[src/rtl/mem_arb.sv]
`timescale 1ns/1ps
// mem_arb
//   Arbitrates an instruction-fetch port (IFU) and a load/store port (LSU)
//   onto a single memory port. Only one transaction is outstanding at a time.
//   The memory request is presented while in ISSUE. The response comes back
//   one cycle after memory rvalid, or one cycle after the timeout expires.
//
//   state | meaning
//   IDLE  | no transaction; the next request picks the owner
//   ISSUE | o_mem_* presented for the owner; waiting for i_mem_gnt
//   WAIT  | accepted by memory; waiting for i_mem_rvalid or timeout
//
// Parameters
//   TO_CYCLES : 1..255, WAIT cycles without rvalid before an error response
//
// Ports
//   i_clk, i_rst (async, active-low)
//   IFU : i_ifu_req, i_ifu_addr, o_ifu_gnt, o_ifu_rvalid
//   LSU : i_lsu_req, i_lsu_wen, i_lsu_addr, i_lsu_wdata, i_lsu_wmask,
//         o_lsu_gnt, o_lsu_rvalid
//   shared response : o_rdata, o_err
//   memory : o_mem_req, o_mem_wen, o_mem_addr, o_mem_wdata, o_mem_wmask,
//            i_mem_gnt, i_mem_rvalid, i_mem_rdata
//
// Build option
//   MEM_ARB_RR_EN : when defined, simultaneous requests seen in IDLE go
//                   round-robin. The requester not served last wins, and
//                   LSU wins the first tie after reset. When undefined, LSU
//                   always has priority.
module mem_arb #(
    parameter int unsigned TO_CYCLES = 255
) (
    input  logic        i_clk,
    input  logic        i_rst,
    input  logic        i_ifu_req,
    input  logic [31:0] i_ifu_addr,
    output logic        o_ifu_gnt,
    output logic        o_ifu_rvalid,
    input  logic        i_lsu_req,
    input  logic        i_lsu_wen,
    input  logic [31:0] i_lsu_addr,
    input  logic [31:0] i_lsu_wdata,
    input  logic [3:0]  i_lsu_wmask,
    output logic        o_lsu_gnt,
    output logic        o_lsu_rvalid,
    output logic [31:0] o_rdata,
    output logic        o_err,
    output logic        o_mem_req,
    output logic        o_mem_wen,
    output logic [31:0] o_mem_addr,
    output logic [31:0] o_mem_wdata,
    output logic [3:0]  o_mem_wmask,
    input  logic        i_mem_gnt,
    input  logic        i_mem_rvalid,
    input  logic [31:0] i_mem_rdata
);

    typedef enum logic [1:0] {
        ST_IDLE  = 2'd0,
        ST_ISSUE = 2'd1,
        ST_WAIT  = 2'd2
    } state_t;

    localparam logic [7:0] TO_LIMIT = 8'(TO_CYCLES);

    state_t      state_q, state_d;
    logic        owner_q, owner_d;          // 1 = LSU owns the transaction
    logic [7:0]  cnt_q, cnt_d;
    logic        ifu_rvalid_q, ifu_rvalid_d;
    logic        lsu_rvalid_q, lsu_rvalid_d;
    logic [31:0] rdata_q, rdata_d;
    logic        err_q, err_d;
    logic        pick_lsu;
    logic        issue;

`ifdef MEM_ARB_RR_EN
    logic        last_lsu_q, last_lsu_d;

    // On a tie, serve whichever side was not served last.
    assign pick_lsu = i_lsu_req && (!i_ifu_req || !last_lsu_q);
`else
    assign pick_lsu = i_lsu_req;
`endif

    always_comb begin
        state_d      = state_q;
        owner_d      = owner_q;
        cnt_d        = cnt_q;
        ifu_rvalid_d = 1'b0;
        lsu_rvalid_d = 1'b0;
        rdata_d      = rdata_q;
        err_d        = err_q;
`ifdef MEM_ARB_RR_EN
        last_lsu_d   = last_lsu_q;
`endif
        case (state_q)
            ST_IDLE: begin
                if (i_ifu_req || i_lsu_req) begin
                    owner_d = pick_lsu;
                    state_d = ST_ISSUE;
`ifdef MEM_ARB_RR_EN
                    last_lsu_d = pick_lsu;
`endif
                end
            end
            ST_ISSUE: begin
                if (i_mem_gnt) begin
                    cnt_d = 8'd0;
                    if (i_mem_rvalid) begin
                        // Accepted and answered in the same cycle.
                        ifu_rvalid_d = !owner_q;
                        lsu_rvalid_d = owner_q;
                        rdata_d      = i_mem_rdata;
                        err_d        = 1'b0;
                        state_d      = ST_IDLE;
                    end else begin
                        state_d = ST_WAIT;
                    end
                end
            end
            ST_WAIT: begin
                if (i_mem_rvalid) begin
                    ifu_rvalid_d = !owner_q;
                    lsu_rvalid_d = owner_q;
                    rdata_d      = i_mem_rdata;
                    err_d        = 1'b0;
                    state_d      = ST_IDLE;
                end else begin
                    cnt_d = cnt_q + 8'd1;
                    if (cnt_d == TO_LIMIT) begin
                        ifu_rvalid_d = !owner_q;
                        lsu_rvalid_d = owner_q;
                        rdata_d      = 32'd0;
                        err_d        = 1'b1;
                        state_d      = ST_IDLE;
                    end
                end
            end
            default: state_d = ST_IDLE;
        endcase
    end

    always_ff @(posedge i_clk or negedge i_rst) begin
        if (!i_rst) begin
            state_q      <= ST_IDLE;
            owner_q      <= 1'b0;
            cnt_q        <= 8'd0;
            ifu_rvalid_q <= 1'b0;
            lsu_rvalid_q <= 1'b0;
            rdata_q      <= 32'd0;
            err_q        <= 1'b0;
`ifdef MEM_ARB_RR_EN
            last_lsu_q   <= 1'b0;
`endif
        end else begin
            state_q      <= state_d;
            owner_q      <= owner_d;
            cnt_q        <= cnt_d;
            ifu_rvalid_q <= ifu_rvalid_d;
            lsu_rvalid_q <= lsu_rvalid_d;
            rdata_q      <= rdata_d;
            err_q        <= err_d;
`ifdef MEM_ARB_RR_EN
            last_lsu_q   <= last_lsu_d;
`endif
        end
    end

    // The memory port is driven straight from the owner's held request
    // inputs. Outside ISSUE it is forced to zero, so reset clears it at once.
    assign issue       = (state_q == ST_ISSUE);
    assign o_mem_req   = issue;
    assign o_mem_wen   = issue && owner_q && i_lsu_wen;
    assign o_mem_addr  = !issue ? 32'd0 : (owner_q ? i_lsu_addr : i_ifu_addr);
    assign o_mem_wdata = (issue && owner_q) ? i_lsu_wdata : 32'd0;
    assign o_mem_wmask = (issue && owner_q) ? i_lsu_wmask : 4'd0;

    assign o_ifu_gnt    = issue && !owner_q && i_mem_gnt;
    assign o_lsu_gnt    = issue && owner_q && i_mem_gnt;
    assign o_ifu_rvalid = ifu_rvalid_q;
    assign o_lsu_rvalid = lsu_rvalid_q;
    assign o_rdata      = rdata_q;
    assign o_err        = err_q;

endmodule

[config.mk]
export PLATFORM = asap7
export DESIGN_NAME = mem_arb
export DESIGN_NICKNAME = d
export VERILOG_FILES = /design/src/rtl/mem_arb.sv
export SDC_FILE = /design/constraint.sdc
export NUM_CORES = 1
export LEC_CHECK = 0
export BUFFER_PORTS_ARGS = -buffer_cell BUFx2_ASAP7_75t_R
export CAP_MARGIN = 0
export CORE_MARGIN = 1.2
export CORE_UTILIZATION = 46
export CORNER = TC
export DETAILED_ROUTE_END_ITERATION = 6
export PLACE_DENSITY_LB_ADDON = 0.15
export SYNTH_ARGS = -nofsm -noshare
export SYNTH_HDL_FRONTEND = slang
export SYNTH_SLANG_ARGS = --single-unit
[constraint.sdc]
# times in ps, capacitances in fF
create_clock -name i_clk -period 420 [get_ports i_clk]
set_clock_uncertainty 20 [all_clocks]
set_input_delay 42 -clock i_clk [delete_from_list [all_inputs] [get_ports i_clk]]
set_output_delay 42 -clock i_clk [all_outputs]
set_load 2 [all_outputs]
==> metrics.md, run 1 <==
| Metric | Value |
|---|---|
| GR Util M2 | `22.7%` |
| Commonest non-fill, non-tap cells in the layout | `BUFx2, AND2x2, DFFASRHQNx1, TIEHIx1, INVx1` |
| CTS Buffer Depth | `2` |
| WL M4 | `244 um` |
| Pin count of the biggest net entering global routing | `49` |
| Design Power | `approximately 0.79 mW` |
| M4 usage | `under 10%` |
| P per Cell Area | `about 12000 nW/um^2` |
| Die Y | `12.0 um` |
| Synth Register Bits | `46` |
| Residual DRC | `0` |
| Post-synthesis sequential area ratio | `about two fifths` |
| Reg-to-reg setup timing slack | `56 ps` |
| Via density | `6.30` |
| DR pass1 iterations | `4` |
| Count of different cell masters after synthesis | `20` |
| Synthesized area | `42.0 sq um` |
| CTS buffer count | `5` |
| DP HPWL | `1100 um` |
| Final setup fails | `0` |
| Hold Crit Class | `input port to flop` |
| VDD IR max | `0.00429 V` |
| LEAKAGE | `roughly 52 nW` |
| Worst path buffer plus inverter count | `3` |
| WL/cell | `around 2 um` |
| Fin crit share | `94.7%` |
| Syn Inst Count | `around 340` |
| R2R cell count | `5` |
| Setup crit start kind | `flop` |
| Sink Count | `46` |
| Hold EP | `owner_q$_DFFE_PN0P_` |
| Crit Reg-Reg Startpoint | `cnt_q[4]$_DFFE_PN0P_` |
| Core area | `87.2 sq um` |
| Crit-path cells | `INVx1 > AND2x2 > BUFx10 > AND2x2 > BUFx2` |
| Total Negative Setup Slacks | `0 ps` |
| Area growth from synthesis to layout | `62.4%` |
| Fin crit period | `398 ps` |
| Insertion delay to the later sink of the worst-skew pair | `59 ps` |
| CTS Root Cell | `BUFx2` |
| Crit path largest cell delay | `81 ps` |
| Delay-heaviest family, CP | `buffers and inverters` |
| CP max FO | `48` |
| Outcome | `complete, no violations` |
| M3 GRT Util | `24.3%` |
| Final hold viol count | `0` |
| Total GRT Usage | `12.3%` |
| Max H-tree Level | `2` |
| Max_cap viols | `0` |
| Antenna diode count | `0` |
| Layout cell share with drive strength beyond 1 | `59.7%` |
| Slowest CP cell | `DFFASRHQNx1` |
| Starting Density | `roughly half` |
| GP Congestion | `0.591` |
| Chip Width | `12.0 um` |
| R2R Path End | `o_rdata[25]$_DFFE_PN0P_` |
| Grt ovf | `0` |
| Port Buf Inserts | `245` |
| Most common cell after layout, fill and taps aside | `BUFx2` |
| PnR worst setup slack | `22.2 ps` |
| Post-CTS Resized | `0` |
| Worst-path clk slew | `~44 ps` |
| Kind of critical path | `flop to primary output` |
| Vias in the first global route | `4595` |
| Slew margin rel. | `34.9%` |
| Dpl ws | `approximately 80 ps` |
| Hold_sp | `i_ifu_req` |
| M3 wire length | `700 um` |
| Detailed Route Iter0 Violations | `around 160` |
| Hold path depth | `4` |
| Die ar. | `143 sq um` |
| Vias | `4723` |
| M2 WL | `397 um` |
| First-pass GRT wire length | `2230 um` |
| Required time of the critical path | `roughly 360 ps` |
| I/O pins | `246` |
| CTS tree | `done` |
| Worst Tran Pin Value | `208 ps` |
| Setup crit end kind | `primary output` |
| Syn. warnings | `1` |
| Crit path depth | `5` |
| Grt peak-use layer | `M3` |
| Fmax | `2510 MHz` |
| NumNets Final | `820` |
| WL final | `around 1500 um` |
| RSZ-0062 raised after global routing | `no` |
| Crit path top cell by count | `AND2x2` |
| CP Data Arrival Time | `336 ps` |
| Pins over their slew limit | `0` |
| Rows | `34` |
| Antenna viol nets, final | `0` |
| Synth Area per Inst | `0.125 sq um` |
[worst reg2reg max path: cells and delay by family, from the launching register on]
family | cells | stage delay (ps)
AO/OA/AOI/OAI | 2 | 123
buffers and inverters | 1 | 20
flip-flops | 1 | 86
AND/OR/NAND/NOR | 2 | 117
[synth_stat cells, drive strengths merged]
cell type	number	area share, %
AND2	67	14
AND3	43	8.9
AND4	1	0.24
AO21	36	7.5
AO22	1	0.35
AO32	35	9.7
BUF	30	5.7
DFFASRHQN	46	41
INV	45	4.7
NAND2	2	0.42
NOR2	6	1.2
OA21	2	0.49
OA211	3	0.83
OAI21	5	1.4
OR3	5	1.0
OR4	4	0.97
OR5	2	0.55
TIEHI	1	0.10
XOR2	1	0.38
[registers in the layout (all words and copies together), names as in the netlist]
name,count
o_rdata,32
cnt_q,8
o_err,1
owner_q,1
o_ifu_rvalid,1
o_lsu_rvalid,1
state_q,2
[what timing repair did]
action	4_1_cts	5_1_grt
endpoints found under the hold margin	45	2
endpoints found under the setup margin	0	45
setup buffers	0	2
hold buffers	70	2
[worst max path at each step]
stage                              endpoint  slack [ps]                    from
finish                       o_mem_addr[23]          22  state_q[0]$_DFFE_PN0P_
global route                o_mem_wdata[24]          10  state_q[0]$_DFFE_PN0P_
CTS                         o_mem_wdata[24]           9  state_q[0]$_DFFE_PN0P_
detailed placement  o_rdata[16]$_DFFE_PN0P_          80    cnt_q[4]$_DFFE_PN0P_
global placement    o_rdata[16]$_DFFE_PN0P_          83    cnt_q[4]$_DFFE_PN0P_
floorplan           o_rdata[17]$_DFFE_PN0P_         118    cnt_q[4]$_DFFE_PN0P_
[metrics by stage]
stage | instances | cell area [sq um] | hold slack (ps) | utilization, %
floorplan | 380 | 44.0 | 0.837 | -
detailed placement | 668 | 62.1 | 43.5 | 71.1
CTS | 746 | 67.9 | 0.653 | 77.9
finish | 750 | 68.2 | 3.10 | 78.2
global placement | 668 | 62.1 | 42.1 | 71.1
global route | 750 | 68.2 | 3.27 | 78.2
[layer usage]
metal | part of all wire [%] | vias to the layer above
M3 | 47 | 469
M2 | 27 | 2291
M4 | 16 | 169
M7 | 0 | -
M5 | 10 | 0
M6 | 0 | 0
M1 | - | 1794
[area by class of cell]
| class | count | area [sq um] |
|---|---|---|
| Timing Repair Buffer | 324 | 23.9 |
| Multi-Input combinational cell | 213 | 20.2 |
| Fill cell | 474 | 19.0 |
| Sequential cell | 46 | 17.4 |
| Tie cell | 46 | 2.01 |
| Inverter | 45 | 1.98 |
| Tap cell | 68 | 1.98 |
| Clock buffer | 6 | 0.569 |
| Clock inverter | 2 | 0.190 |
[cell families (layout without fill, tap and decap cells)]
family / after synthesis / in the layout / share of synthesized area, %
XOR/XNOR: 1 / 1 / 0.382
AND/OR/NAND/NOR: 130 / 130 / 27.4
flip-flops: 46 / 46 / 41.5
buffers and inverters: 75 / 377 / 10.4
other: 1 / 46 / 0.104
AO/OA/AOI/OAI: 82 / 82 / 20.3
[report_power, final]
part / switching [mW] / internal [mW] / leakage (nW) / total [mW]
Clock: 0.0448 / 0.0249 / 0.878 / 0.0697
Sequential: 0.0203 / 0.191 / 7.77 / 0.212
Combinational: 0.253 / 0.251 / 43.7 / 0.504
No activity file was read; power rests on OpenSTA's default activity.
==> inputs of run 2 (changes only) <==
--- a/config.mk
+++ b/config.mk
@@ -11,7 +11,7 @@
 export CORE_UTILIZATION = 46
 export CORNER = TC
 export DETAILED_ROUTE_END_ITERATION = 6
-export PLACE_DENSITY_LB_ADDON = 0.15
+export PLACE_DENSITY = 0.95
 export SYNTH_ARGS = -nofsm -noshare
 export SYNTH_HDL_FRONTEND = slang
 export SYNTH_SLANG_ARGS = --single-unit
==> run 2 against run 1 <==
Against the previous run: total power down 0.32%; non-clock buffer count down 6; critical endpoint is now o_mem_wdata[5]; combinational power down 1%; via count up 3.0%; final area down 0.85%; largest cell class unchanged; highest routed layer unchanged; sequential cell count unchanged; global-route usage up 0.83 points; sequential power up 2%; critical path depth unchanged; hold slack better by 0.60 ps.
==> metrics.md, run 2 (synthesis results as in run 1) <==
| Metric | Value |
|---|---|
| Die Y | `12.0 um (unchanged)` |
| GP Congestion | `0.565 (-4.4%)` |
| Setup crit end kind | `primary output` |
| Fillers | `411 (-13%)` |
| Max_cap viols | `0 (unchanged)` |
| CP max FO | `70 (+46%)` |
| Setup crit start kind | `flop` |
| Hold Crit Class | `input port to flop` |
| Port Buf Inserts | `245 (unchanged)` |
| CTS tree | `done` |
| Commonest non-fill, non-tap cells in the layout | `BUFx2, AND2x2, DFFASRHQNx1, TIEHIx1, INVx1` |
| WL final | `1630 um (+8.8%)` |
| Core area | `87.2 sq um (unchanged)` |
| Final hold viol count | `0 (unchanged)` |
| Pins over their slew limit | `0 (unchanged)` |
| Sink Count | `46 (unchanged)` |
| WL/cell | `2.19 um (+9.7%)` |
| P per Cell Area | `11600 nW/um^2 (+0.54%)` |
| Required time of the critical path | `358 ps (about the same)` |
| Rows | `34 (unchanged)` |
| WL M4 | `273 um (+12%)` |
| NumNets Final | `814 (-0.73%)` |
| First-pass GRT wire length | `2370 um (+6.1%)` |
| Pin count of the biggest net entering global routing | `71 (+45%)` |
| Detailed Route Iter0 Violations | `154 (-4.3%)` |
| Post-CTS Resized | `0 (unchanged)` |
| Worst Tran Pin Value | `204 ps (-4.08 ps)` |
| Total Negative Setup Slacks | `0 ps (unchanged)` |
| Fin crit period | `387 ps (-11.2 ps)` |
| Vias | `4865 (+3.0%)` |
| Die ar. | `143 sq um (unchanged)` |
| CTS buffer count | `5 (unchanged)` |
| CTS Buffer Depth | `2 (unchanged)` |
| CTS Root Cell | `BUFx2` |
| I/O pins | `246 (unchanged)` |
| DR pass1 iterations | `4 (unchanged)` |
| VDD IR max | `0.00378 V (-12%)` |
| Layout cell share with drive strength beyond 1 | `59.3% (-0.36 points)` |
| Via density | `6.54 (+3.8%)` |
| CP Data Arrival Time | `325 ps (-11 ps)` |
| Antenna diode count | `0 (unchanged)` |
| Placed instance count | `669 (+0.15%)` |
| Fmax | `2590 MHz (+2.9%)` |
| Most common cell after layout, fill and taps aside | `BUFx2` |
| LEAKAGE | `51.6 nW (-1.3%)` |
| Insertion delay to the later sink of the worst-skew pair | `57 ps (about the same)` |
| Finished Layout Cells | `744 (-0.80%)` |
| Max H-tree Level | `2 (unchanged)` |
| Final setup fails | `0 (unchanged)` |
| DP HPWL | `1160 um (+5.1%)` |
| Design Power | `0.783 mW (-0.32%)` |
| Chip Width | `12.0 um (unchanged)` |
| Starting Density | `48.2% (unchanged)` |
| Fin crit share | `92.1% (-2.7 points)` |
| Grt ovf | `0 (unchanged)` |
| Worst-path clk slew | `41 ps (-3 ps)` |
| Slew margin rel. | `36.1% (+1.3 points)` |
| Total GRT Usage | `13.1% (+0.83 points)` |
| Antenna viol nets, final | `0 (unchanged)` |
| M3 wire length | `802 um (+15%)` |
| Area growth from synthesis to layout | `61.0%` |
| M2 WL | `441 um (+11%)` |
| Outcome | `complete, no violations` |
| Vias in the first global route | `4651 (+1.2%)` |
| Kind of critical path | `flop to primary output` |
| Max reg flops | `32 (unchanged)` |
| RSZ-0062 raised after global routing | `no` |
| Residual DRC | `0 (unchanged)` |
## run 2: cell type report
cell class / instances / area [sq um] / share of cell area (%)
Multi-Input combinational cell: 213 / 20.2 / 29.8
Tap cell: 68 / 1.98 / 2.93
Inverter: 45 / 1.98 / 2.93
Tie cell: 46 / 2.01 / 2.97
Clock inverter: 1 / 0.102 / 0.151
Timing Repair Buffer: 318 / 23.3 / 34.5
Clock buffer: 7 / 0.642 / 0.948
Sequential cell: 46 / 17.4 / 25.8
## run 2: worst max-delay path, stage by stage, from the launching register on
cell and delay (ps):
DFFASRHQNx1 95, INVx1 33, AND2x2 32, BUFx6f 41, AND3x1 35, BUFx2 23
## run 2: power by group
part           internal, mW  switching [mW]  leakage [nW]
combinational         0.245           0.253          43.0
clock                0.0260          0.0431         0.844
sequential            0.191          0.0245          7.77
## run 2: final timing paths
path                            cells after the start                       to                    from  slack [ps]
worst max-delay path                                5           o_mem_wdata[5]  state_q[0]$_DFFE_PN0P_          33
worst min-delay path                                3   state_q[1]$_DFFE_PN0P_            i_mem_rvalid           4
worst max register to register                      4   o_rdata[9]$_DFFE_PN0P_    cnt_q[4]$_DFFE_PN0P_          67
worst min register to register                      1     cnt_q[6]$_DFFE_PN0P_    cnt_q[6]$_DFFE_PN0P_          43
max in group asynchronous                           2   o_ifu_rvalid$_DFF_PN0_                   i_rst         320
min in group asynchronous                           2  o_rdata[30]$_DFFE_PN0P_                   i_rst          10
## run 2: per-stage QoR
stage	hold WS, ps	worst slack (ps)	util [%]	instance area [sq um]
finish	3.71	33.4	77.6	67.7
global route	1.78	18.8	77.6	67.7
CTS	0.0982	39.3	77.2	67.4
detailed placement	43.6	86.6	71.1	62.0
global placement	43.1	91.7	71.1	62.0
floorplan	0.837	118	-	44.0
## run 2: routing by layer
metal / vias to the layer above / GRT usage, % / share of wire (%)
M7: - / 0 / 0
M6: 0 / 0 / 0
M5: 0 / 4.76 / 6.9
M4: 149 / 5.32 / 17
M3: 541 / 28.4 / 49
M2: 2393 / 25.3 / 27
M1: 1782 / - / -
## run 2: repair_timing
action                    in CTS  in global routing
hold endpoints to repair      35                 11
setup buffers                  0                  0
hold buffers                  63                  4
==> inputs of run 3 (changes only) <==
--- a/config.mk
+++ b/config.mk
@@ -11,7 +11,9 @@
 export CORE_UTILIZATION = 46
 export CORNER = TC
 export DETAILED_ROUTE_END_ITERATION = 6
-export PLACE_DENSITY = 0.95
+export PLACE_DENSITY_LB_ADDON = 0.15
+export RECOVER_POWER = 25
+export REMOVE_ABC_BUFFERS = 1
 export SYNTH_ARGS = -nofsm -noshare
 export SYNTH_HDL_FRONTEND = slang
 export SYNTH_SLANG_ARGS = --single-unit
==> run 3 against run 2 <==
Against the previous run: worst setup slack got worse by 14 ps; largest power group unchanged; die area unchanged; maximum frequency decreased by 3.6%; sequential cell count unchanged; register-to-register slack improved by 4 ps; sequential power about the same; critical endpoint is now o_mem_wdata[28]; cell count decreased by 0.27%; sequential share of layout area about the same; total power decreased by 0.18%; non-clock buffer count decreased by 2.
==> metrics.md, run 3 (synthesis results as in run 1) <==
| Metric | Value |
|---|---|
| CTS buffer count | `5 (unchanged)` |
| Max reg flops | `32 (unchanged)` |
| Worst-path clk slew | `39 ps (-2 ps)` |
| Minimum hold slack | `1.78 ps (-1.93 ps)` |
| Setup crit end kind | `primary output` |
| Placed Instance Area | `62.1 sq um (about the same)` |
| Required time of the critical path | `358 ps (about the same)` |
| Slew margin rel. | `34.4% (-1.8 points)` |
| Max_cap viols | `0 (unchanged)` |
| Max H-tree Level | `2 (unchanged)` |
| LEAKAGE | `51.8 nW (+0.28%)` |
| Fin crit period | `401 ps (+14.5 ps)` |
| DP HPWL | `1180 um (+1.7%)` |
| Final instance area | `67.7 sq um (about the same)` |
| Final setup fails | `0 (unchanged)` |
| CP max FO | `57 (-19%)` |
| Post-CTS Setup Inserts | `0 (unchanged)` |
| Sink Count | `46 (unchanged)` |
| CTS Buffer Depth | `2 (unchanged)` |
| Most common cell after layout, fill and taps aside | `BUFx2` |
| CP Data Arrival Time | `339 ps (+14 ps)` |
| P per Cell Area | `11500 nW/um^2 (-0.22%)` |
| First-pass GRT wire length | `2210 um (-6.6%)` |
| WL final | `1540 um (-5.6%)` |
| Pins over their slew limit | `0 (unchanged)` |
| Vias | `4752 (-2.3%)` |
| Grt ovf | `0 (unchanged)` |
| Residual DRC | `0 (unchanged)` |
| GP Congestion | `0.576 (+2.0%)` |
| Design Power | `0.781 mW (-0.18%)` |
| Vias in the first global route | `4366 (-6.1%)` |
| VDD IR max | `0.00404 V (+6.8%)` |
| Worst Tran Pin Value | `210 ps (+5.66 ps)` |
| Pin count of the biggest net entering global routing | `58 (-18%)` |
| Die ar. | `143 sq um (unchanged)` |
| Final hold viol count | `0 (unchanged)` |
| Dpl ws | `85.0 ps (-1.56 ps)` |
| Layout cell share with drive strength beyond 1 | `59.2% (-0.12 points)` |
| WL/cell | `2.07 um (-5.4%)` |
| Fmax | `2490 MHz (-3.6%)` |
| Total GRT Usage | `12.2% (-0.87 points)` |
| Outcome | `complete, no violations` |
| Rows | `34 (unchanged)` |
| Chip Width | `12.0 um (unchanged)` |
| Insertion delay to the later sink of the worst-skew pair | `55 ps (-2 ps)` |
| Commonest non-fill, non-tap cells in the layout | `BUFx2, AND2x2, DFFASRHQNx1, TIEHIx1, INVx1` |
| Via density | `6.40 (-2.1%)` |
| DR pass1 iterations | `4 (unchanged)` |
| CTS tree | `done` |
| Starting Density | `48.2% (unchanged)` |
| Die Y | `12.0 um (unchanged)` |
| Area growth from synthesis to layout | `61.0% (about the same)` |
| CTS Root Cell | `BUFx2` |
| Antenna diode count | `0 (unchanged)` |
| Hold Crit Class | `input port to flop` |
| RSZ-0062 raised after global routing | `no` |
| Total Negative Setup Slacks | `0 ps (unchanged)` |
| Kind of critical path | `flop to primary output` |
| PnR worst setup slack | `18.9 ps (-14.5 ps)` |
| Core area | `87.2 sq um (unchanged)` |
| Port Buf Inserts | `245 (unchanged)` |
| Reg-to-reg setup timing slack | `70 ps (+4 ps)` |
| Setup crit start kind | `flop` |
| NumNets Final | `812 (-0.25%)` |
| Antenna viol nets, final | `0 (unchanged)` |
| Fin crit share | `95.5% (+3.4 points)` |
| I/O pins | `246 (unchanged)` |
| Detailed Route Iter0 Violations | `192 (+25%)` |
==> run 3: cell types whose count changed in the layout (fill, tap and decap cells not counted) <==
cell,previous run,this run
BUFx2,318,317
BUFx8,0,1
BUFx10,1,2
BUFx3,5,3
INVx5,1,0
==> run 3: report_power, final <==
group	internal, mW	leakage, nW	switching (mW)
clock network	0.0324	0.955	0.0395
logic	0.246	43.1	0.251
registers	0.191	7.77	0.0213
total	0.470	51.8	0.312
==> run 3: layout make-up <==
type	instances	area, sq um
Tie cell	46	2.01
Inverter	45	1.98
Sequential cell	46	17.4
Multi-Input combinational cell	213	20.2
Fill cell	479	19.6
Timing Repair Buffer	316	23.3
Tap cell	68	1.98
Clock buffer	8	0.816
==> run 3: final timing paths <==
path,from,endpoint,depth (start not counted)
max,state_q[0]$_DFFE_PN0P_,o_mem_wdata[28],5
max reg2reg,cnt_q[4]$_DFFE_PN0P_,o_rdata[22]$_DFFE_PN0P_,4
min,i_mem_rdata[25],o_rdata[25]$_DFFE_PN0P_,3
max in group asynchronous,i_rst,cnt_q[3]$_DFFE_PN0P_,2
min reg2reg,cnt_q[6]$_DFFE_PN0P_,cnt_q[6]$_DFFE_PN0P_,1
min in group asynchronous,i_rst,o_rdata[4]$_DFFE_PN0P_,2
==> run 3: routing by layer <==
| layer | wire length [um] | GRT usage [%] |
|---|---|---|
| M2 | 449 | 24.7 |
| M3 | 738 | 25.3 |
| M4 | 210 | 4.32 |
| M5 | 138 | 5.50 |
| M6 | 0 | 0 |
| M7 | 0 | 0 |
==> run 3: through the flow <==
| stage | cells | utilization [%] |
|---|---|---|
| floorplan | 350 | - |
| global placement | 668 | 71.1 |
| detailed placement | 668 | 71.1 |
| CTS | 730 | 76.6 |
| global route | 742 | 77.6 |
| finish | 742 | 77.6 |
==> run 3: timing repair <==
item	4_1_cts	5_1_grt
hold buffers	54	12
resized for setup	0	0
hold endpoints to repair	35	12
==> run 3: worst max-delay path, stage by stage (launching register included) <==
cell,delay (ps)
DFFASRHQNx1,92
INVx1,30
AND2x2,47
BUFx6f,46
AND3x1,32
BUFx2,22
